[src/rtl/fetch_queue_if.sv]
// Fetch-queue bus bundle: instruction-memory request side, control inputs
// from the pipeline (hold / redirect) and the decode-facing output side.
// The master modport is the fetch queue itself; slave is its environment.
interface fetch_queue_if #(
    parameter int WIDTH = 32,
    parameter int DEPTH = 4
);
    localparam int CW = $clog2(DEPTH) + 1;

    // Instruction-memory request/ready handshake
    logic             imem_req;
    logic [WIDTH-1:0] imem_addr;
    logic             imem_ready;
    logic [WIDTH-1:0] imem_data;

    // Pipeline control
    logic             hold;
    logic             redirect;
    logic [WIDTH-1:0] redirect_pc;

    // Decode-facing valid/ready handshake and status
    logic             out_valid;
    logic             out_ready;
    logic [WIDTH-1:0] out_pc;
    logic [WIDTH-1:0] out_instr;
    logic [CW-1:0]    count;
    logic             misaligned;

    modport master (
        output imem_req, imem_addr, out_valid, out_pc, out_instr, count, misaligned,
        input  imem_ready, imem_data, hold, redirect, redirect_pc, out_ready
    );

    modport slave (
        input  imem_req, imem_addr, out_valid, out_pc, out_instr, count, misaligned,
        output imem_ready, imem_data, hold, redirect, redirect_pc, out_ready
    );
endinterface

[src/rtl/fetch_queue.sv]
// Instruction-fetch front end: owns the fetch PC, requests words from
// instruction memory, buffers up to DEPTH {next_pc, instr} pairs and hands
// them to decode. A redirect flushes the queue and reloads the fetch PC.
module fetch_queue #(
    parameter int               WIDTH    = 32,
    parameter int               DEPTH    = 4,
    parameter logic [WIDTH-1:0] RESET_PC = '0,
    parameter int               PC_STEP  = 4
) (
    input logic            clk,
    input logic            reset,
    fetch_queue_if.master  bus
);
    localparam int               AW         = $clog2(DEPTH);
    localparam int               CW         = AW + 1;
    localparam logic [CW-1:0]    FULL_COUNT = CW'(DEPTH);
    localparam logic [WIDTH-1:0] STEP       = WIDTH'(PC_STEP);

    // Fetch mode is a pure function of hold; no extra bubble state exists.
    typedef enum logic {
        RUN  = 1'b0,
        HELD = 1'b1
    } mode_t;

    mode_t            mode;
    logic [WIDTH-1:0] fetch_pc;
    logic [WIDTH-1:0] next_pc;
    logic [AW-1:0]    rd_ptr;
    logic [AW-1:0]    wr_ptr;
    logic [CW-1:0]    count_q;
    logic             misaligned_q;
    logic             full;
    logic             empty;
    logic             push;
    logic             pop;
    logic             redirect_misaligned;

    logic [WIDTH-1:0] pc_mem    [DEPTH];
    logic [WIDTH-1:0] instr_mem [DEPTH];

    assign mode    = bus.hold ? HELD : RUN;
    assign full    = (count_q == FULL_COUNT);
    assign empty   = (count_q == '0);
    assign next_pc = fetch_pc + STEP;   // wraps silently modulo 2^WIDTH

    // Request depends only on registered occupancy, never on out_ready, so a
    // full queue stays silent even when decode pops in the same cycle.
    assign bus.imem_req  = !reset && (mode == RUN) && !bus.redirect && !full;
    assign bus.imem_addr = fetch_pc;

    assign push = bus.imem_req && bus.imem_ready;
    assign pop  = !empty && bus.out_ready;

    assign redirect_misaligned = ((bus.redirect_pc % STEP) != '0);

    // Head entry is forced to zero when empty so stale storage never leaks.
    assign bus.out_valid  = !empty;
    assign bus.out_pc     = empty ? '0 : pc_mem[rd_ptr];
    assign bus.out_instr  = empty ? '0 : instr_mem[rd_ptr];
    assign bus.count      = count_q;
    assign bus.misaligned = misaligned_q;

    // Fetch PC, queue pointers, occupancy and sticky misaligned flag.
    // NOTE: state registers use non-blocking assignments so every register
    // samples pre-edge values regardless of statement order.
    always_ff @(posedge clk or posedge reset) begin
        if (reset) begin
            fetch_pc     <= RESET_PC;
            rd_ptr       <= '0;
            wr_ptr       <= '0;
            count_q      <= '0;
            misaligned_q <= 1'b0;
        end else if (bus.redirect) begin
            // Redirect wins over any pop; no push can happen since imem_req=0.
            fetch_pc     <= bus.redirect_pc;
            rd_ptr       <= '0;
            wr_ptr       <= '0;
            count_q      <= '0;
            misaligned_q <= redirect_misaligned;
        end else begin
            if (push) begin
                fetch_pc <= next_pc;
                wr_ptr   <= wr_ptr + AW'(1);
            end
            if (pop) begin
                rd_ptr <= rd_ptr + AW'(1);
            end
            case ({push, pop})
                2'b10:   count_q <= count_q + CW'(1);
                2'b01:   count_q <= count_q - CW'(1);
                default: count_q <= count_q;
            endcase
        end
    end

    // Queue storage written at the tail on each transfer.
    // NOTE: storage is deliberately not reset; empty-queue output masking and
    // the pointer reset make its contents unobservable until written.
    always_ff @(posedge clk) begin
        if (push) begin
            pc_mem[wr_ptr]    <= next_pc;
            instr_mem[wr_ptr] <= bus.imem_data;
        end
    end
endmodule

[src/flat_wrapper.sv]
// flat-port wrapper written by rule: the top's interface ports become plain ports
module fetch_queue_flat 
#(
    parameter int               WIDTH    = 32,
    parameter int               DEPTH    = 4,
    parameter logic [WIDTH-1:0] RESET_PC = '0,
    parameter int               PC_STEP  = 4
)
  (clk, reset, bus_imem_req, bus_imem_addr, bus_out_valid, bus_out_pc, bus_out_instr, bus_count, bus_misaligned, bus_imem_ready, bus_imem_data, bus_hold, bus_redirect, bus_redirect_pc, bus_out_ready);
  fetch_queue_if #(.WIDTH(WIDTH), .DEPTH(DEPTH)) bus_i ();
  input logic clk;
  input logic reset;
  output wire logic [$bits(bus_i.imem_req)-1:0] bus_imem_req;
  output wire logic [$bits(bus_i.imem_addr)-1:0] bus_imem_addr;
  output wire logic [$bits(bus_i.out_valid)-1:0] bus_out_valid;
  output wire logic [$bits(bus_i.out_pc)-1:0] bus_out_pc;
  output wire logic [$bits(bus_i.out_instr)-1:0] bus_out_instr;
  output wire logic [$bits(bus_i.count)-1:0] bus_count;
  output wire logic [$bits(bus_i.misaligned)-1:0] bus_misaligned;
  input wire logic [$bits(bus_i.imem_ready)-1:0] bus_imem_ready;
  input wire logic [$bits(bus_i.imem_data)-1:0] bus_imem_data;
  input wire logic [$bits(bus_i.hold)-1:0] bus_hold;
  input wire logic [$bits(bus_i.redirect)-1:0] bus_redirect;
  input wire logic [$bits(bus_i.redirect_pc)-1:0] bus_redirect_pc;
  input wire logic [$bits(bus_i.out_ready)-1:0] bus_out_ready;
  assign bus_imem_req = bus_i.imem_req;
  assign bus_imem_addr = bus_i.imem_addr;
  assign bus_out_valid = bus_i.out_valid;
  assign bus_out_pc = bus_i.out_pc;
  assign bus_out_instr = bus_i.out_instr;
  assign bus_count = bus_i.count;
  assign bus_misaligned = bus_i.misaligned;
  assign bus_i.imem_ready = bus_imem_ready;
  assign bus_i.imem_data = bus_imem_data;
  assign bus_i.hold = bus_hold;
  assign bus_i.redirect = bus_redirect;
  assign bus_i.redirect_pc = bus_redirect_pc;
  assign bus_i.out_ready = bus_out_ready;
  fetch_queue #(.WIDTH(WIDTH), .DEPTH(DEPTH), .RESET_PC(RESET_PC), .PC_STEP(PC_STEP)) u_core (.clk(clk), .reset(reset), .bus(bus_i));
endmodule
[config.mk]
export PLATFORM = asap7
export DESIGN_NAME = fetch_queue_flat
export DESIGN_NICKNAME = d
export VERILOG_FILES = /design/src/rtl/fetch_queue_if.sv /design/src/rtl/fetch_queue.sv /design/src/flat_wrapper.sv
export SDC_FILE = /design/constraint.sdc
export NUM_CORES = 1
export LEC_CHECK = 0
export ABC_AREA = 1
export BUFFER_PORTS_ARGS = -buffer_cell BUFx2_ASAP7_75t_R
export CAP_MARGIN = 20
export CORE_MARGIN = 1
export CORE_UTILIZATION = 30
export CORNER = TC
export DETAILED_ROUTE_END_ITERATION = 8
export GPL_ROUTABILITY_DRIVEN = 0
export SYNTH_ARGS = -nofsm -noshare
export SYNTH_HDL_FRONTEND = slang
export SYNTH_SLANG_ARGS = --single-unit
[constraint.sdc]
# times in ps, capacitances in fF
create_clock -name clk -period 339 [get_ports clk]
set_input_delay 33.9 -clock clk [delete_from_list [all_inputs] [get_ports clk]]
set_output_delay 33.9 -clock clk [all_outputs]
set_load 5 [all_outputs]
[asap7_excerpts/config.mk]
# Some lines of asap7/config.mk
# A value set with ?= is a default, which the design's own settings replace.
export DONT_USE_CELLS          = *x1p*_ASAP7* *xp*_ASAP7*
export DONT_USE_CELLS          += SDF* ICG*
export PLACE_DENSITY ?= 0.60
export MIN_ROUTING_LAYER       ?= M2
export MIN_CLK_ROUTING_LAYER   ?= M4
export MAX_ROUTING_LAYER       ?= M7
[asap7_excerpts/tech.lef]
# Some lines of asap7/lef/asap7_tech_1x_201209.lef
LAYER M1
  TYPE ROUTING ;
  DIRECTION VERTICAL ;
  PITCH 0.036 ;
  WIDTH 0.018 ;
END M1
LAYER M2
  TYPE ROUTING ;
  DIRECTION HORIZONTAL ;
  WIDTH 0.018 ;
  PITCH 0.045 0.036 ;
END M2
LAYER M3
  TYPE ROUTING ;
  DIRECTION VERTICAL ;
  PITCH 0.036 ;
  WIDTH 0.018 ;
END M3
LAYER M4
  TYPE ROUTING ;
  DIRECTION HORIZONTAL ;
  PITCH 0.048 ;
  WIDTH 0.024 ;
END M4
LAYER M5
  TYPE ROUTING ;
  DIRECTION VERTICAL ;
  PITCH 0.048 ;
  WIDTH 0.024 ;
END M5
LAYER M6
  TYPE ROUTING ;
  DIRECTION HORIZONTAL ;
  PITCH 0.064 ;
  WIDTH 0.032 ;
END M6
LAYER M7
  TYPE ROUTING ;
  DIRECTION VERTICAL ;
  PITCH 0.064 ;
  WIDTH 0.032 ;
  TYPE ROUTING ;
  DIRECTION VERTICAL ;
END M7
# Some lines of asap7/lef/asap7sc7p5t_28_R_1x_220121a.lef
SITE asap7sc7p5t
  CLASS CORE ;
  SIZE 0.054 BY 0.270 ;
END asap7sc7p5t
[asap7_excerpts/setRC.tcl]
# Some lines of asap7/setRC.tcl
# kohm/um and fF/um, for estimates until the routed wires are extracted.
set_layer_rc -layer M2 -resistance 4.62311E-02 -capacitance 1.84542E-01
set_layer_rc -layer M3 -resistance 3.63251E-02 -capacitance 1.53955E-01
set_layer_rc -layer M4 -resistance 2.03083E-02 -capacitance 1.89434E-01
set_layer_rc -layer M5 -resistance 1.93005E-02 -capacitance 1.71593E-01
set_layer_rc -layer M6 -resistance 1.18619E-02 -capacitance 1.76146E-01
set_layer_rc -layer M7 -resistance 1.25311E-02 -capacitance 1.47030E-01
set_wire_rc -signal -resistance 3.23151E-02 -capacitance 1.73323E-01
set_wire_rc -clock -resistance 5.13971E-02 -capacitance 1.44549E-01
[asap7_excerpts/cells.lib]
/* Excerpt of the cell library that the flow read, with its values unchanged. It holds, for a
   selection of cell families, the type with the most instances after synthesis of run 1. Some cells
   of the worst setup path after layout of run 1 are included. Delay tables are given for some arcs
   of that path, cut to the rows and columns near its slews and loads. Of an arc's conditions, only
   those that set its delay on the path are kept. All files have the units and conditions of the
   first. Everything else is left out. */
/* asap7/lib/NLDM/asap7sc7p5t_AO_RVT_TT_nldm_211120.lib.gz */
library (asap7sc7p5t_AO_RVT_TT_nldm_211120) {
  delay_model : table_lookup;
  capacitive_load_unit (1,ff);
  leakage_power_unit : "1pW";
  time_unit : "1ps";
  voltage_unit : "1V";
  input_threshold_pct_fall : 50;
  input_threshold_pct_rise : 50;
  nom_temperature : 25;
  nom_voltage : 0.7;
  output_threshold_pct_fall : 50;
  output_threshold_pct_rise : 50;
  slew_lower_threshold_pct_fall : 10;
  slew_lower_threshold_pct_rise : 10;
  slew_upper_threshold_pct_fall : 90;
  slew_upper_threshold_pct_rise : 90;
  operating_conditions (PVT_0P7V_25C) {
    process : 1;
    temperature : 25;
    voltage : 0.7;
  }
  lu_table_template (delay_template_7x7_x1) {
    variable_1 : input_net_transition;
    variable_2 : total_output_net_capacitance;
  }
  cell (AO21x1_ASAP7_75t_R) {
    area : 0.08748;
    leakage_power () {
      value : 121.333;
    }
    pin (Y) {
      direction : output;
      function : "(A1 * A2) + (B)";
      timing () {
        related_pin : "B";
        timing_sense : positive_unate;
        timing_type : combinational;
        when : "(!A1 * A2)";
        cell_fall (delay_template_7x7_x1) {
          index_1 ("5, 10, 20, 40");
          index_2 ("0.72, 1.44, 2.88");
          values ( \
            "20.81, 23.8612, 29.1279", \
            "22.0584, 25.1099, 30.3734", \
            "24.6174, 27.6486, 32.9208", \
            "28.9417, 32.0751, 37.433" \
          );
        }
      }
    }
    pin (A1) {
      direction : input;
      capacitance : 0.556025;
    }
    pin (A2) {
      direction : input;
      capacitance : 0.57002;
    }
    pin (B) {
      direction : input;
      capacitance : 0.570737;
    }
  }
  cell (AOI21x1_ASAP7_75t_R) {
    area : 0.11664;
    pin (Y) {
      direction : output;
      function : "(!A1 * !B) + (!A2 * !B)";
      timing () {
        related_pin : "A1";
        timing_sense : negative_unate;
        timing_type : combinational;
        cell_rise (delay_template_7x7_x1) {
          index_1 ("10, 20");
          index_2 ("1.44, 2.88, 5.76");
          values ( \
            "13.9756, 19.7324, 31.0021", \
            "16.4899, 22.2574, 33.635" \
          );
        }
      }
    }
    pin (A1) {
      direction : input;
      capacitance : 1.11252;
    }
    pin (A2) {
      direction : input;
      capacitance : 0.963289;
    }
    pin (B) {
      direction : input;
      capacitance : 1.13437;
    }
  }
}
/* asap7/lib/NLDM/asap7sc7p5t_INVBUF_RVT_TT_nldm_220122.lib.gz */
library (asap7sc7p5t_INVBUF_RVT_TT_nldm_211120) {
  lu_table_template (delay_template_7x7_x1) {
    variable_1 : input_net_transition;
    variable_2 : total_output_net_capacitance;
  }
  cell (BUFx12f_ASAP7_75t_R) {
    area : 0.26244;
    pin (Y) {
      direction : output;
      function : "A";
      timing () {
        related_pin : "A";
        timing_sense : positive_unate;
        timing_type : combinational;
        cell_fall (delay_template_7x7_x1) {
          index_1 ("10, 20");
          index_2 ("5.76, 11.52, 23.04");
          values ( \
            "18.1214, 20.4883, 24.4453", \
            "21.6225, 23.9807, 27.9103" \
          );
        }
      }
    }
    pin (A) {
      direction : input;
      capacitance : 2.34288;
    }
  }
  cell (BUFx3_ASAP7_75t_R) {
    area : 0.08748;
    pin (Y) {
      direction : output;
      function : "A";
      timing () {
        related_pin : "A";
        timing_sense : positive_unate;
        timing_type : combinational;
        cell_rise (delay_template_7x7_x1) {
          index_1 ("20, 40");
          index_2 ("1.44, 2.88, 5.76, 11.52");
          values ( \
            "20.3993, 22.7706, 26.961, 34.7612", \
            "25.6271, 28.069, 32.3295, 40.228" \
          );
        }
      }
    }
    pin (A) {
      direction : input;
      capacitance : 0.62959;
    }
  }
  cell (BUFx6f_ASAP7_75t_R) {
    area : 0.1458;
    pin (Y) {
      direction : output;
      function : "A";
      timing () {
        related_pin : "A";
        timing_sense : positive_unate;
        timing_type : combinational;
        cell_rise (delay_template_7x7_x1) {
          index_1 ("10, 20, 40");
          index_2 ("5.76, 11.52, 23.04");
          values ( \
            "18.8364, 23.095, 31.0416", \
            "22.1322, 26.3731, 34.3126", \
            "27.1907, 31.4782, 39.4574" \
          );
        }
      }
    }
    pin (A) {
      direction : input;
      capacitance : 1.20287;
    }
  }
  cell (INVx5_ASAP7_75t_R) {
    area : 0.10206;
    pin (Y) {
      direction : output;
      function : "!A";
      timing () {
        related_pin : "A";
        timing_sense : negative_unate;
        timing_type : combinational;
        cell_fall (delay_template_7x7_x1) {
          index_1 ("20, 40");
          index_2 ("5.76, 11.52, 23.04");
          values ( \
            "11.9048, 16.3926, 24.0205", \
            "15.7942, 21.9666, 31.1393" \
          );
        }
      }
    }
    pin (A) {
      direction : input;
      capacitance : 2.90749;
    }
  }
}
/* asap7/lib/NLDM/asap7sc7p5t_SEQ_RVT_TT_nldm_220123.lib */
library (asap7sc7p5t_SEQ_RVT_TT_nldm_220123) {
  lu_table_template (delay_template_7x7) {
    variable_1 : input_net_transition;
    variable_2 : total_output_net_capacitance;
  }
  cell (DFFASRHQNx1_ASAP7_75t_R) {
    area : 0.37908;
    pin (QN) {
      direction : output;
      function : "IQN";
      timing () {
        related_pin : "CLK";
        timing_sense : non_unate;
        timing_type : rising_edge;
        cell_rise (delay_template_7x7) {
          index_1 ("5, 10, 20");
          index_2 ("1.44, 2.88");
          values ( \
            "56.4726, 65.0016", \
            "58.1956, 66.7304", \
            "61.5683, 70.0939" \
          );
        }
      }
    }
    pin (CLK) {
      direction : input;
      capacitance : 0.462899;
    }
    pin (D) {
      direction : input;
      capacitance : 0.561679;
    }
    pin (RESETN) {
      direction : input;
      capacitance : 0.73979;
    }
    pin (SETN) {
      direction : input;
      capacitance : 1.07945;
    }
    ff (IQN,IQNN) {
      clear : "!SETN";
      clocked_on : "CLK";
      next_state : "!D";
      preset : "!RESETN";
    }
  }
  cell (DFFHQNx1_ASAP7_75t_R) {
    area : 0.2916;
    leakage_power () {
      value : 229.737;
    }
    pin (QN) {
      direction : output;
      function : "IQN";
    }
    pin (CLK) {
      direction : input;
      capacitance : 0.474736;
    }
    pin (D) {
      direction : input;
      capacitance : 0.558822;
    }
    ff (IQN,IQNN) {
      clocked_on : "CLK";
      next_state : "!D";
    }
  }
}
/* asap7/lib/NLDM/asap7sc7p5t_SIMPLE_RVT_TT_nldm_211120.lib.gz */
library (asap7sc7p5t_SIMPLE_RVT_TT_nldm_211120) {
  cell (NOR2x1_ASAP7_75t_R) {
    area : 0.08748;
    leakage_power () {
      value : 82.0628;
    }
    pin (Y) {
      direction : output;
      function : "(!A * !B)";
    }
    pin (A) {
      direction : input;
      capacitance : 1.00136;
    }
    pin (B) {
      direction : input;
      capacitance : 1.01718;
    }
  }
}
Word level (Yosys, flattened, before mapping):

Memories as Yosys holds them, arrays and structs flattened.
Index checks and enable logic that the tools add are counted.
W data, S select, Z words.

* $add $sub $neg: 5
* reductions and logical operators: 14
* eq/ne operators: 3
* bitwise operators: 1
* mux-type cells: 13

Operator list (number)
* $mux W32: 4
* $add A32 B3 Y32 const B: 1
* $reduce_bool A32 Y1: 1
* $mux W2: 4
* $pmux W3 S2: 1
* $logic_and A1 B1 Y1: 5
* $add A2 B1 Y2 const B: 2
* $logic_not A1 Y1: 4
* $reduce_bool A2 Y1: 2
* $add A3 B1 Y3 const B: 1
* $eq A3 B3 Y1 const B: 1
* $logic_not A3 Y1: 1
* $mux W1: 3
* $mux W3: 1
* $reduce_bool A3 Y1: 1
* $sub A3 B1 Y3 const B: 1
* $eq A2 B1 Y1 const B: 1
* $eq A2 B2 Y1 const B: 1
* $not A1 Y1: 1

* memories kept: 2
* word-level logic and storage cells: 43
* flip-flop bits (word level): 40
* RAM bits: 256

Memory list
* u_core.instr_mem: depth 4, bits a word 32, rd ports 1, clocked after Yosys merged registers in 0, wr ports 1, RTL line fetch_queue.sv:39 `logic [WIDTH-1:0] instr_mem [DEPTH];`
* u_core.pc_mem: depth 4, bits a word 32, rd ports 1, clocked after Yosys merged registers in 0, wr ports 1, RTL line fetch_queue.sv:38 `logic [WIDTH-1:0] pc_mem [DEPTH];`

Longest topological paths before layout:

Gate-level depths: netlist of run 1.

* word-level depth: 9
* depth in mapped cells: 10
* mapped depth without buffers: 9

Least setup slack after synthesis of run 1:

OpenSTA, ideal clock, no wires.

* path type: register to register
* start: register u_core.count_q[1] (netlist: u_core.bus.count[1])
* end: memory u_core.pc_mem[2][27]
* setup time: 21.2 ps
* arrival time: 279.8 ps
* buffers on the path: 3
* clock period less this slack: 301.0 ps
* stages on the path, launching flop included: 10
* slack: 38.0 ps
* data required time: 317.8 ps
* cells stage by stage: DFFASRHQNx1 > NAND2x2 > NOR2x2 > NOR3x2 > AND3x1 > BUFx6f > BUFx6f > BUFx6f > OAI21x1 > OAI21x1

* cells in the longest elaborated chain, start to end: 6

Ends and longest elaborated chain
* start, declared: RTL line fetch_queue.sv:30 `logic [CW-1:0] count_q;`
* start signal, assigned: RTL line fetch_queue.sv:89 `2'b10: count_q <= count_q + CW'(1);`
* start signal, assigned: RTL line fetch_queue.sv:90 `2'b01: count_q <= count_q - CW'(1);`
* start signal, assigned: RTL line fetch_queue.sv:91 `default: count_q <= count_q;`
* $eq A3 B3 Y1: RTL line fetch_queue.sv:42 `assign full = (count_q == FULL_COUNT);`
* $logic_not A1 Y1: RTL line fetch_queue.sv:48 `assign bus.imem_req = !reset && (mode == RUN) && !bus.redirect && !full;`
* $logic_and A1 B1 Y1: RTL line fetch_queue.sv:48
* $logic_and A1 B1 Y1: RTL line fetch_queue.sv:51 `assign push = bus.imem_req && bus.imem_ready;`
* $mux W1: RTL line fetch_queue.sv:100 `if (push) begin`
* $mux W1 (implied by the code): RTL line fetch_queue.sv:101 `pc_mem[wr_ptr] <= next_pc;`
* end, declared: RTL line fetch_queue.sv:38

No other way between the ends.

Worst setup path after layout of run 1:

* start: register u_core.rd_ptr[1]
* end: output port bus_out_instr[21]

* cells in the longest elaborated chain, start to end: 2

Ends and longest elaborated chain
* start, declared: RTL line fetch_queue.sv:28 `logic [AW-1:0] rd_ptr;`
* start signal, assigned: RTL line fetch_queue.sv:86 `rd_ptr <= rd_ptr + AW'(1);`
* $mem_v2 Z4 W32
* $mux W32: RTL line fetch_queue.sv:59 `assign bus.out_instr = empty ? '0 : instr_mem[rd_ptr];`
* end, declared: RTL line flat_wrapper.sv:17 `output wire logic [$bits(bus_i.out_instr)-1:0] bus_out_instr;`

No other way between the ends.

Use of the excerpt's cells after synthesis of run 1:

Instances and area
* AO21x1: number 460, total area 40.241 um^2
* DFFHQNx1: number 256, total area 74.650 um^2
* NOR2x1: number 208, total area 18.196 um^2
* AOI21x1: number 122, total area 14.230 um^2
* DFFASRHQNx1: number 40, total area 15.163 um^2
* BUFx6f: number 12, total area 1.750 um^2
* BUFx3: number 12, total area 1.050 um^2
* BUFx12f: number 1, total area 0.262 um^2
* other types (26): number 423, total area 41.291 um^2
* total: number 1534, total area 206.832 um^2

Slew, load and delay along the final worst setup path of run 1:

With extracted wires. A load is pins plus wire; the timer also models wire resistance, so a delay can differ from the table's value at that load.

* path type: register to output
* launch clock arrival: 89.2 ps

Arc by arc
* DFFASRHQNx1: timing arc CLK->QN, edge in and out rise->rise, input wire delay 0.0 ps, input slew 15.5 ps, load 2.16 fF, arc delay 64.2 ps
* BUFx6f: timing arc A->Y, edge in and out rise->rise, input wire delay 0.2 ps, input slew 33.3 ps, load 13.25 fF, arc delay 30.6 ps
* INVx5: timing arc A->Y, edge in and out rise->fall, input wire delay 1.1 ps, input slew 25.2 ps, load 8.42 fF, arc delay 14.5 ps
* BUFx12f: timing arc A->Y, edge in and out fall->fall, input wire delay 0.9 ps, input slew 19.2 ps, load 11.48 fF, arc delay 21.3 ps
* AO21x1: timing arc B->Y, edge in and out fall->fall, input wire delay 5.9 ps, input slew 22.9 ps, load 0.75 fF, arc delay 25.3 ps
* AO21x1: timing arc B->Y, edge in and out fall->fall, input wire delay 0.1 ps, input slew 10.3 ps, load 1.19 fF, arc delay 24.1 ps
* AOI21x1: timing arc A1->Y, edge in and out fall->rise, input wire delay 0.1 ps, input slew 13.4 ps, load 1.61 fF, arc delay 15.4 ps
* BUFx3: timing arc A->Y, edge in and out rise->rise, input wire delay 0.3 ps, input slew 28.5 ps, load 5.15 fF, arc delay 28.2 ps

* arrival time: 321.7 ps
* data required time: 305.1 ps
* slack: -16.6 ps

==> impl_metrics.py, run 1 <==
metrics = {
    "power_and_ir_drop": {
        "pwr-share-comb_pct": 44.3,
        "cell_internal_pwr_mw": 2.52,
        "pwr-share-seq_pct": 34.3,
        "power_density_nw_per_um2": 15600,
        "p_sw_mw": 1.46,
        "swShare_pct": 36.6,
        "p_leak_nw": 231,
        "pwr-share-clk_pct": 21.4,
        "ir_drop_uv": 6070,
    },
    "global_routing": {
        "first_global_vias": 14100,
        "grt_overflow_total": 0,
        "grt_first_pass_wirelength_mm": 7.85,
        "grt_start_max_net_pins": 51,
        "grt_use_total_pct": 7.68,
    },
    "worst_setup_path": {
        "worstPathMaxFanout": 11,
        "crit_family": "buffers and inverters",
        "critical_path.n_buffers_inverters": 4,
        "slowest_stage": "DFFASRHQNx1",
        "critical_path_required_ps": 305,
        "crit_path_cell_trace": "BUFx6f -> INVx5 -> BUFx12f -> AO21x1 -> AO21x1 -> AOI21x1 -> BUFx3",
        "max_stage_delay_ps": 64,
        "critical_path_class": "reg -> out",
        "worst_setup_path_start_kind": "register",
        "cpMostUsedCell": "AO21x1",
        "cp.arrival_ps": 322,
        "crit_path_end_kind": "primary output",
    },
    "drt": {
        "drc_errors": 0,
        "final_antenna_net_count": 0,
        "vias": 15200,
        "vias_per_cell": 6.94,
        "wl_per_cell_um": 2.38,
        "drt_first_iter_violations": 246,
        "routed_wirelength_mm": 5.20,
        "dr.pass1.iters": 4,
    },
    "logic_synthesis": {
        "ys_seq_elements": 296,
        "syn_area_um2": 207,
        "synth.area.top_cells": "DFFHQNx1 (36%), AO21x1 (19%), NOR2x1 (8.8%)",
        "netlist_instances": 1534,
        "synth_top_area_cell": "DFFHQNx1",
        "synth_top_area_share_pct": 36.1,
        "ys_warn_count": 1,
        "ys_types": 34,
        "yosysSeqAreaShare_pct": 43.4,
        "syn_avg_cell_area_um2": 0.135,
    },
    "run_status": {
        "violations": "negative setup slack",
        "status": "finished, violations left",
    },
    "sta": {
        "finalHoldViolations": 0,
        "drv_slew": 0,
        "finalCritPeriodShare_pct": 105,
        "worst_pin_slew_ps": 123,
        "min_period_ps": 356,
        "relSlewSlack_pct": 61.7,
        "rsz0062_at_grt": "yes",
        "max_freq_mhz": 2810,
        "fin_worst_skew_ps": 12.5,
        "hold_slack_ps": 2.76,
        "tns_ps": -698,
        "setup_ws_ps": -16.6,
        "setup_violations": 64,
    },
    "cells_and_area": {
        "area_growth_pct": 23.2,
        "fillers": 3095,
        "drive_gt1_share_pct": 31.9,
        "layout.nets": 2006,
        "fin_area_um2": 255,
        "final_util_pct": 37.5,
        "diodes": 0,
    },
    "placement": {
        "dpl-instance-area_um2": 224,
        "buffer_ports.inserted": 171,
        "dp_hpwl_mm": 3.27,
    },
    "hold_path": {
        "hold_path_class": "in -> reg",
    },
    "clocking": {
        "htreeDepth": 1,
        "tritoncts": "done",
        "cts.path.max_buffers": 3,
        "cts.clk_slew.worst_paths_ps": 18,
        "numCtsBuffers": 19,
        "cts-root-buf": "BUFx8",
        "cts.sinks": 296,
        "clk_latency_ps": 95,
    },
    "floorplan": {
        "die_area_um2": 798,
        "start_util_pct": 30.5,
        "boundaryPins": 172,
        "core_area_um2": 679,
        "die_y_um": 28.3,
        "dieWidth_um": 28.3,
        "row_count": 96,
    },
    "flow_run": {
        "cap_violations": 0,
    },
}
==> tightest hold or removal path, delay by kind of cell <==
kind	cells	cell delay, ps
AO/OA/AOI/OAI	1	21
buffers and inverters	3	52
==> per-layer routing <==
| layer | GRT usage [%] | wire length [um] |
|---|---|---|
| M7 | 0 | 0 |
| M6 | 0 | 0 |
| M5 | 1.07 | 95 |
| M4 | 1.95 | 447 |
| M3 | 15.4 | 2440 |
| M2 | 19.0 | 2220 |
==> final cells by class <==
class	instances	area, um2	share of cell area (%)
tie cells	40	1.75	0.687
clock inverters	6	0.583	0.229
flip-flops and latches	296	89.8	35.2
multi-input cells	1065	104	40.9
clock buffers	28	7.39	2.90
repair inverters	1	0.102	0.0400
well taps	241	7.03	2.76
inverters	53	2.70	1.06
repair buffers	460	41.2	16.2
==> cells by family after synthesis <==
| family | synth area share (%) |
|---|---|
| and+or+nand+nor | 16.0 |
| AOI/OAI and AO/OA | 32.7 |
| other | 0.0211 |
| xor gates and xnor gates | 1.47 |
| buffers and inverters | 6.42 |
| DFF | 43.4 |
==> power by group through the flow <==
stage / combinational, mW / clock, mW / sequential (mW)
2_1_floorplan: 1.20 / 0 / 1.39
3_3_place_gp: 1.54 / 0 / 1.39
3_5_place_dp: 1.55 / 0 / 1.40
4_1_cts: 1.78 / 0.864 / 1.36
5_1_grt: 1.85 / 0.895 / 1.37
6_report: 1.76 / 0.851 / 1.36
==> stage by stage <==
stage	setup WS (ps)	power, mW	cells
detailed placement	32.5	2.94	1919
finish	-16.6	3.98	2190
CTS	-18.0	4.01	2186
floorplan	38.0	2.59	1573
global placement	36.9	2.94	1919
global route	-30.6	4.11	2190
==> layout by cell type, fill, tap and decap left out, types with 5 or more instances in the layout <==
cell type / instances
BUFx6f: 16
AOI21x1: 122
AND4x1: 6
AO221x1: 6
BUFx16f: 19
BUFx4f: 6
AND3x1: 9
BUFx10: 7
BUFx2: 317
OAI21x1: 73
NOR2x2: 6
NOR2x1: 205
AO21x1: 460
INVx2: 6
NAND3x1: 7
NAND2x1: 31
TIEHIx1: 40
INVx3: 7
NAND2x2: 5
AOI22x1: 22
DFFHQNx1: 256
BUFx12f: 14
AND2x2: 74
INVx1: 42
XOR2x2: 19
BUFx3: 100
DFFASRHQNx1: 40
==> worst paths after layout <==
| check | from | to | slack (ps) | depth (start not counted) |
|---|---|---|---|---|
| setup / recovery | u_core.rd_ptr[1]$_DFFE_PP0P_ | bus_out_instr[21] | -17 | 7 |
| hold / removal | bus_imem_data[25] | u_core.instr_mem[1][25]$_DFFE_PP_ | 3 | 4 |
| setup reg to reg | u_core.bus.count[0]$_DFFE_PP0P_ | u_core.bus.imem_addr[28]$_DFFE_PP0P_ | 12 | 10 |
| hold reg to reg | u_core.pc_mem[3][27]$_DFFE_PP_ | u_core.pc_mem[3][27]$_DFFE_PP_ | 51 | 1 |
| max in group asynchronous | reset | u_core.bus.imem_addr[17]$_DFFE_PP0P_ | 294 | 4 |
| min in group asynchronous | reset | u_core.bus.imem_addr[11]$_DFFE_PP0P_ | 4 | 4 |
==> flip-flops by register name (all words and copies together) (netlist names) <==
name,flops
u_core.bus.count,3
u_core.bus.imem_addr,32
u_core.bus.misaligned,1
u_core.instr_mem,128
u_core.pc_mem,128
u_core.rd_ptr,2
u_core.wr_ptr,2
==> cell usage after synthesis, drive strengths merged <==
cell type,instances
AND2,74
AND3,13
AND4,6
AO21,461
AO221,6
AO32,1
AOI21,122
AOI22,22
BUF,119
DFFASRHQN,40
DFFHQN,256
INV,53
NAND2,36
NAND3,8
NOR2,211
NOR3,4
OA21,2
OAI21,73
OAI22,1
OR2,3
OR3,3
TIEHI,1
XOR2,19
==> repair_timing <==
item                                   4_1_cts  5_1_grt
hold buffers                               204        3
setup endpoints to repair                   65      139
setup buffers                               15        0
endpoints found under the hold margin      205        4
pin swaps                                   33        8
resized for setup                          139       17
gates cloned                                14        1
Note: power is estimated with default switching activity, not from simulation.
==> run 2: changes to the inputs <==
--- a/config.mk
+++ b/config.mk
@@ -11,8 +11,10 @@
 export CORE_MARGIN = 1
 export CORE_UTILIZATION = 30
 export CORNER = TC
+export CTS_CLUSTER_DIAMETER = 20
 export DETAILED_ROUTE_END_ITERATION = 8
 export GPL_ROUTABILITY_DRIVEN = 0
+export PLACE_DENSITY = 0.52
 export SYNTH_ARGS = -nofsm -noshare
 export SYNTH_HDL_FRONTEND = slang
 export SYNTH_SLANG_ARGS = --single-unit
==> impl_metrics.py, run 2 (synthesis gave the netlist of run 1 again) <==
metrics = {
    "worst_setup_path": {
        "critical_path.n_buffers_inverters": 4,
        "crit_family": "buffers and inverters",
        "slowest_stage": "DFFASRHQNx1",
        "critical_path_class": "reg -> out",
        "worstPathMaxFanout": 10,
        "max_stage_delay_ps": 59,
        "critical_path_required_ps": 305,
        "cpMostUsedCell": "AO21x1",
        "crit_path_end_kind": "primary output",
        "worst_setup_path_start_kind": "register",
        "crit_path_cell_trace": "BUFx6f -> INVx8 -> BUFx4f -> AO21x1 -> AO21x1 -> AOI21x1 -> BUFx3",
        "cp.arrival_ps": 322,
    },
    "drt": {
        "vias": 15100,
        "wl_per_cell_um": 2.53,
        "wl_m2_mm": 2.38,
        "drt_first_iter_violations": 263,
        "routed_wirelength_mm": 5.43,
        "dr.max_layer_used": "M5",
        "vias_per_cell": 7.04,
        "m3_length_mm": 2.50,
        "drc_errors": 0,
        "dr.pass1.iters": 3,
        "final_antenna_net_count": 0,
        "m4_length_um": 441,
    },
    "cells_and_area": {
        "area_growth_pct": 21.3,
        "layoutNonFillerInstCount": 2144,
        "fillers": 3215,
        "fin_area_um2": 251,
        "most-common-layout-cells": "AO21x1 (460), BUFx2 (279), DFFHQNx1 (256)",
        "final_util_pct": 37.0,
        "final_common_cell": "AO21x1",
        "layout.nets": 1961,
        "drive_gt1_share_pct": 30.2,
        "diodes": 0,
    },
    "placement": {
        "buffer_ports.inserted": 171,
        "post-place-ws_ps": 26.6,
        "dp_hpwl_mm": 3.34,
        "dp.cells": 1918,
        "dpl-instance-area_um2": 224,
    },
    "run_status": {
        "violations": "negative setup slack",
        "status": "finished, violations left",
    },
    "clocking": {
        "htreeDepth": 1,
        "tritoncts": "done",
        "cts.clk_slew.worst_paths_ps": 19,
        "cts.path.max_buffers": 3,
        "cts-root-buf": "BUFx8",
        "clk_latency_ps": 94,
        "numCtsBuffers": 19,
        "cts.sinks": 296,
    },
    "sta": {
        "finalHoldViolations": 0,
        "setup_ws_ps": -17.2,
        "worst_pin_slew_ps": 129,
        "max_freq_mhz": 2810,
        "tns_ps": -685,
        "fin_worst_skew_ps": 12.0,
        "relSlewSlack_pct": 59.6,
        "min_period_ps": 356,
        "hold_slack_ps": 3.86,
        "setup_violations": 64,
        "finalCritPeriodShare_pct": 105,
        "drv_slew": 0,
        "rsz0062_at_grt": "yes",
    },
    "floorplan": {
        "core_area_um2": 679,
        "boundaryPins": 172,
        "row_count": 96,
        "dieWidth_um": 28.3,
        "start_util_pct": 30.5,
        "die_y_um": 28.3,
        "die_area_um2": 798,
    },
    "global_routing": {
        "grt_use_total_pct": 8.04,
        "first_global_vias": 13900,
        "grt_overflow_total": 0,
        "grt_first_pass_wirelength_mm": 8.11,
        "grt_start_max_net_pins": 53,
    },
    "power_and_ir_drop": {
        "power_density_nw_per_um2": 15800,
        "power_mw": 3.96,
        "p_leak_nw": 223,
        "ir_drop_uv": 5910,
    },
    "hold_path": {
        "hold_path_class": "in -> async",
    },
    "flow_run": {
        "cap_violations": 0,
    },
}
==> run 2: changes by cell type in the layout (fill, tap and decap cells not counted), sizes merged <==
cell	change
BUF	-45
INV	-3
CKINVDC	+2
==> run 2: timing repair <==
item	in CTS	in global routing
cloned	15	1
setup endpoints to repair	65	108
resized for setup	110	19
pin swaps	33	21
hold buffers	167	0
hold endpoints to repair	205	0
setup buffers	10	0
==> run 2: final cells by class <==
| type | instances | area [um2] | area share, % |
|---|---|---|---|
| Clock buffer | 28 | 6.62 | 2.64 |
| Clock inverter | 5 | 0.962 | 0.384 |
| Inverter | 53 | 2.67 | 1.06 |
| Multi-Input combinational cell | 1065 | 104 | 41.4 |
| Sequential cell | 296 | 89.8 | 35.8 |
| Tap cell | 241 | 7.03 | 2.80 |
| Tie cell | 40 | 1.75 | 0.697 |
| Timing Repair Buffer | 415 | 38.0 | 15.2 |
| Timing Repair inverter | 1 | 0.0729 | 0.0291 |
==> run 2: worst paths after layout <==
check                                                        to                       startpoint  cells after the start  slack [ps]
min in group clk              u_core.instr_mem[1][28]$_DFFE_PP_                bus_imem_data[28]                      4           4
hold reg to reg                  u_core.pc_mem[0][27]$_DFFE_PP_   u_core.pc_mem[0][27]$_DFFE_PP_                      1          50
setup / recovery                              bus_out_instr[14]     u_core.rd_ptr[0]$_DFFE_PP0P_                      7         -17
max in group asynchronous  u_core.bus.imem_addr[23]$_DFFE_PP0P_                            reset                      4         291
hold / removal              u_core.bus.imem_addr[8]$_DFFE_PP0P_                            reset                      4           4
setup reg to reg              u_core.instr_mem[2][15]$_DFFE_PP_  u_core.bus.count[0]$_DFFE_PP0P_                     10          11
==> run 2: layer usage <==
metal,up-vias,GRT usage [%]
M7,-,0
M2,8441,20.2
M5,0,1.05
M4,89,2.11
M6,0,0
M3,694,15.8
M1,5876,-
==> run 2: worst register-to-register path, delay by kind of cell (launching register included) <==
kind                   cells  stage delay (ps)
DFF                        1               70
and+or+nand+nor            5              124
buffers and inverters      4               99
AOI/OAI and AO/OA          1               24
==> run 2: where the power goes <==
group	switching [mW]	leakage (nW)	internal [mW]
sequential	0.104	62.7	1.26
combinational	0.982	150	0.818
clock	0.389	10.8	0.411
==> run 3: changes to the inputs <==
==> constraint.sdc (replaced) <==
# times in ps, capacitances in fF
create_clock -name clk -period 370 [get_ports clk]
set_input_delay 37 -clock clk [delete_from_list [all_inputs] [get_ports clk]]
set_output_delay 37 -clock clk [all_outputs]
set_load 5 [all_outputs]
==> impl_metrics.py, run 3 (synthesis gave the netlist of run 1 again) <==
metrics = {
    "flow_run": {
        "cap_violations": 0,
    },
    "worst_setup_path": {
        "critical_path_class": "reg -> out",
        "critical_path_required_ps": 333,
        "critical_path.n_buffers_inverters": 3,
        "slowest_stage": "DFFASRHQNx1",
        "crit_path_end_kind": "primary output",
        "reg2reg_from": "u_core.bus.count[0]$_DFFE_PP0P_",
        "worstPathMaxFanout": 16,
        "reg2reg_depth": 8,
        "path_depth": 6,
        "crit_family": "buffers and inverters",
        "cp-endpoint": "bus_out_pc[7]",
        "cpMostUsedCell": "AO21x1",
        "worst_setup_path_start_kind": "register",
        "cp.arrival_ps": 336,
        "max_stage_delay_ps": 72,
        "r2r_slack_ps": 24,
        "r2r-end": "u_core.instr_mem[3][22]$_DFFE_PP_",
        "crit_path_start": "u_core.rd_ptr[0]$_DFFE_PP0P_",
        "crit_path_cell_trace": "BUFx6f -> BUFx16f -> AO21x1 -> AO21x1 -> AOI21x1 -> BUFx3",
    },
    "clocking": {
        "cts.path.max_buffers": 3,
        "tritoncts": "done",
        "htreeDepth": 1,
        "numCtsBuffers": 19,
        "cts.sinks": 296,
        "clk_latency_ps": 91,
        "cts.clk_slew.worst_paths_ps": 18,
        "cts-root-buf": "BUFx8",
    },
    "sta": {
        "setup_ws_ps": -3.10,
        "relSlewSlack_pct": 45.1,
        "finalHoldViolations": 0,
        "min_period_ps": 373,
        "worst_pin_slew_ps": 176,
        "max_freq_mhz": 2680,
        "finalCritPeriodShare_pct": 101,
        "fin_worst_skew_ps": 9.69,
        "drv_slew": 0,
        "tns_ps": -8.41,
        "setup_violations": 6,
        "rsz0062_at_grt": "yes",
    },
    "cells_and_area": {
        "final_common_cell": "AO21x1",
        "most-common-layout-cells": "AO21x1 (460), BUFx2 (283), DFFHQNx1 (256)",
        "area_growth_pct": 19.4,
        "layout.nets": 1934,
        "diodes": 0,
        "drive_gt1_share_pct": 28.9,
    },
    "placement": {
        "buffer_ports.inserted": 171,
        "dp_hpwl_mm": 3.31,
        "post-place-ws_ps": 34.7,
    },
    "power_and_ir_drop": {
        "pwr-share-comb_pct": 44.5,
        "swShare_pct": 37.2,
        "pwr-share-seq_pct": 35.0,
        "pwr-share-clk_pct": 20.5,
        "p_sw_mw": 1.33,
        "ir_drop_uv": 5920,
        "cell_internal_pwr_mw": 2.24,
        "power_density_nw_per_um2": 14500,
        "p_leak_nw": 216,
    },
    "floorplan": {
        "dieWidth_um": 28.3,
        "die_y_um": 28.3,
        "start_util_pct": 30.5,
        "core_area_um2": 679,
        "die_area_um2": 798,
        "row_count": 96,
        "boundaryPins": 172,
    },
    "drt": {
        "drc_errors": 0,
        "final_antenna_net_count": 0,
        "routed_wirelength_mm": 5.24,
        "vias": 15000,
        "wl_per_cell_um": 2.48,
        "vias_per_cell": 7.07,
        "dr.pass1.iters": 5,
        "drt_first_iter_violations": 271,
    },
    "global_routing": {
        "grt_first_pass_wirelength_mm": 7.77,
        "first_global_vias": 13800,
        "grt_start_max_net_pins": 67,
        "grt_use_total_pct": 7.59,
        "grt_overflow_total": 0,
    },
    "run_status": {
        "violations": "negative setup slack",
        "status": "finished, violations left",
    },
    "hold_path": {
        "hold_path_class": "in -> reg",
        "hold_depth": 5,
    },
}
## run 3: metrics by stage
step | cells | instance area, um2 | hold WS (ps) | utilization (%) | total power, mW
after global placement | 1905 | 223 | 50.7 | 32.8 | 2.70
after CTS | 2103 | 244 | 0.778 | 36.0 | 3.55
after detailed placement | 1905 | 223 | 51.5 | 32.8 | 2.70
after floorplan | 1573 | 209 | 42.8 | - | 2.37
after global routing | 2117 | 247 | 1.25 | 36.4 | 3.69
final | 2117 | 247 | 2.30 | 36.4 | 3.57
## run 3: final cells by class
class | count | area (um2)
Sequential cell | 296 | 89.8
Fill cell | 3183 | 432
Timing Repair Buffer | 389 | 34.5
Tie cell | 40 | 1.75
Tap cell | 241 | 7.03
Multi-Input combinational cell | 1065 | 104
Inverter | 53 | 2.55
Clock buffer | 28 | 6.66
Clock inverter | 5 | 0.962
## run 3: power by group through the flow
| stage | clock network, mW | logic [mW] | registers (mW) |
|---|---|---|---|
| after floorplan | 0 | 1.10 | 1.27 |
| after global placement | 0 | 1.41 | 1.28 |
| after detailed placement | 0 | 1.42 | 1.28 |
| after CTS | 0.745 | 1.55 | 1.25 |
| after global routing | 0.771 | 1.67 | 1.26 |
| final | 0.730 | 1.59 | 1.25 |
## run 3: repair_timing
action                                  CTS  global route
setup buffers                             6             6
hold buffers                            157             1
pin swaps                                 6            25
gates resized for setup                  59            25
hold endpoints to repair                184             2
endpoints found under the setup margin   64            64
cloned                                    2             7
## run 3: worst min-delay path by stage
stage,slack [ps],startpoint,end
final,2,bus_redirect,u_core.bus.count[2]$_DFFE_PP0P_
after global routing,1,bus_redirect,u_core.wr_ptr[1]$_DFFE_PP0P_
after CTS,0.8,bus_imem_data[31],u_core.instr_mem[2][31]$_DFFE_PP_
after detailed placement,51,u_core.pc_mem[3][27]$_DFFE_PP_,u_core.pc_mem[3][27]$_DFFE_PP_
after global placement,51,u_core.pc_mem[1][27]$_DFFE_PP_,u_core.pc_mem[1][27]$_DFFE_PP_
after floorplan,43,bus_redirect_pc[10],u_core.bus.imem_addr[10]$_DFFE_PP0P_
## run 3: routing by layer
metal,vias to the layer above,global-route usage [%],routed length (um)
M4,86,1.97,392
M1,5822,-,-
M6,0,0,0
M5,0,1.04,101
M3,624,15.0,2430
M2,8445,18.9,2320
M7,-,0,0
## run 3: worst register-to-register path, delay by kind of cell (launching register included)
family                 cells  stage delay [ps]
flip-flops                 1               69
AO/OA/AOI/OAI              1               27
buffers and inverters      2               63
AND/OR/NAND/NOR            5              177
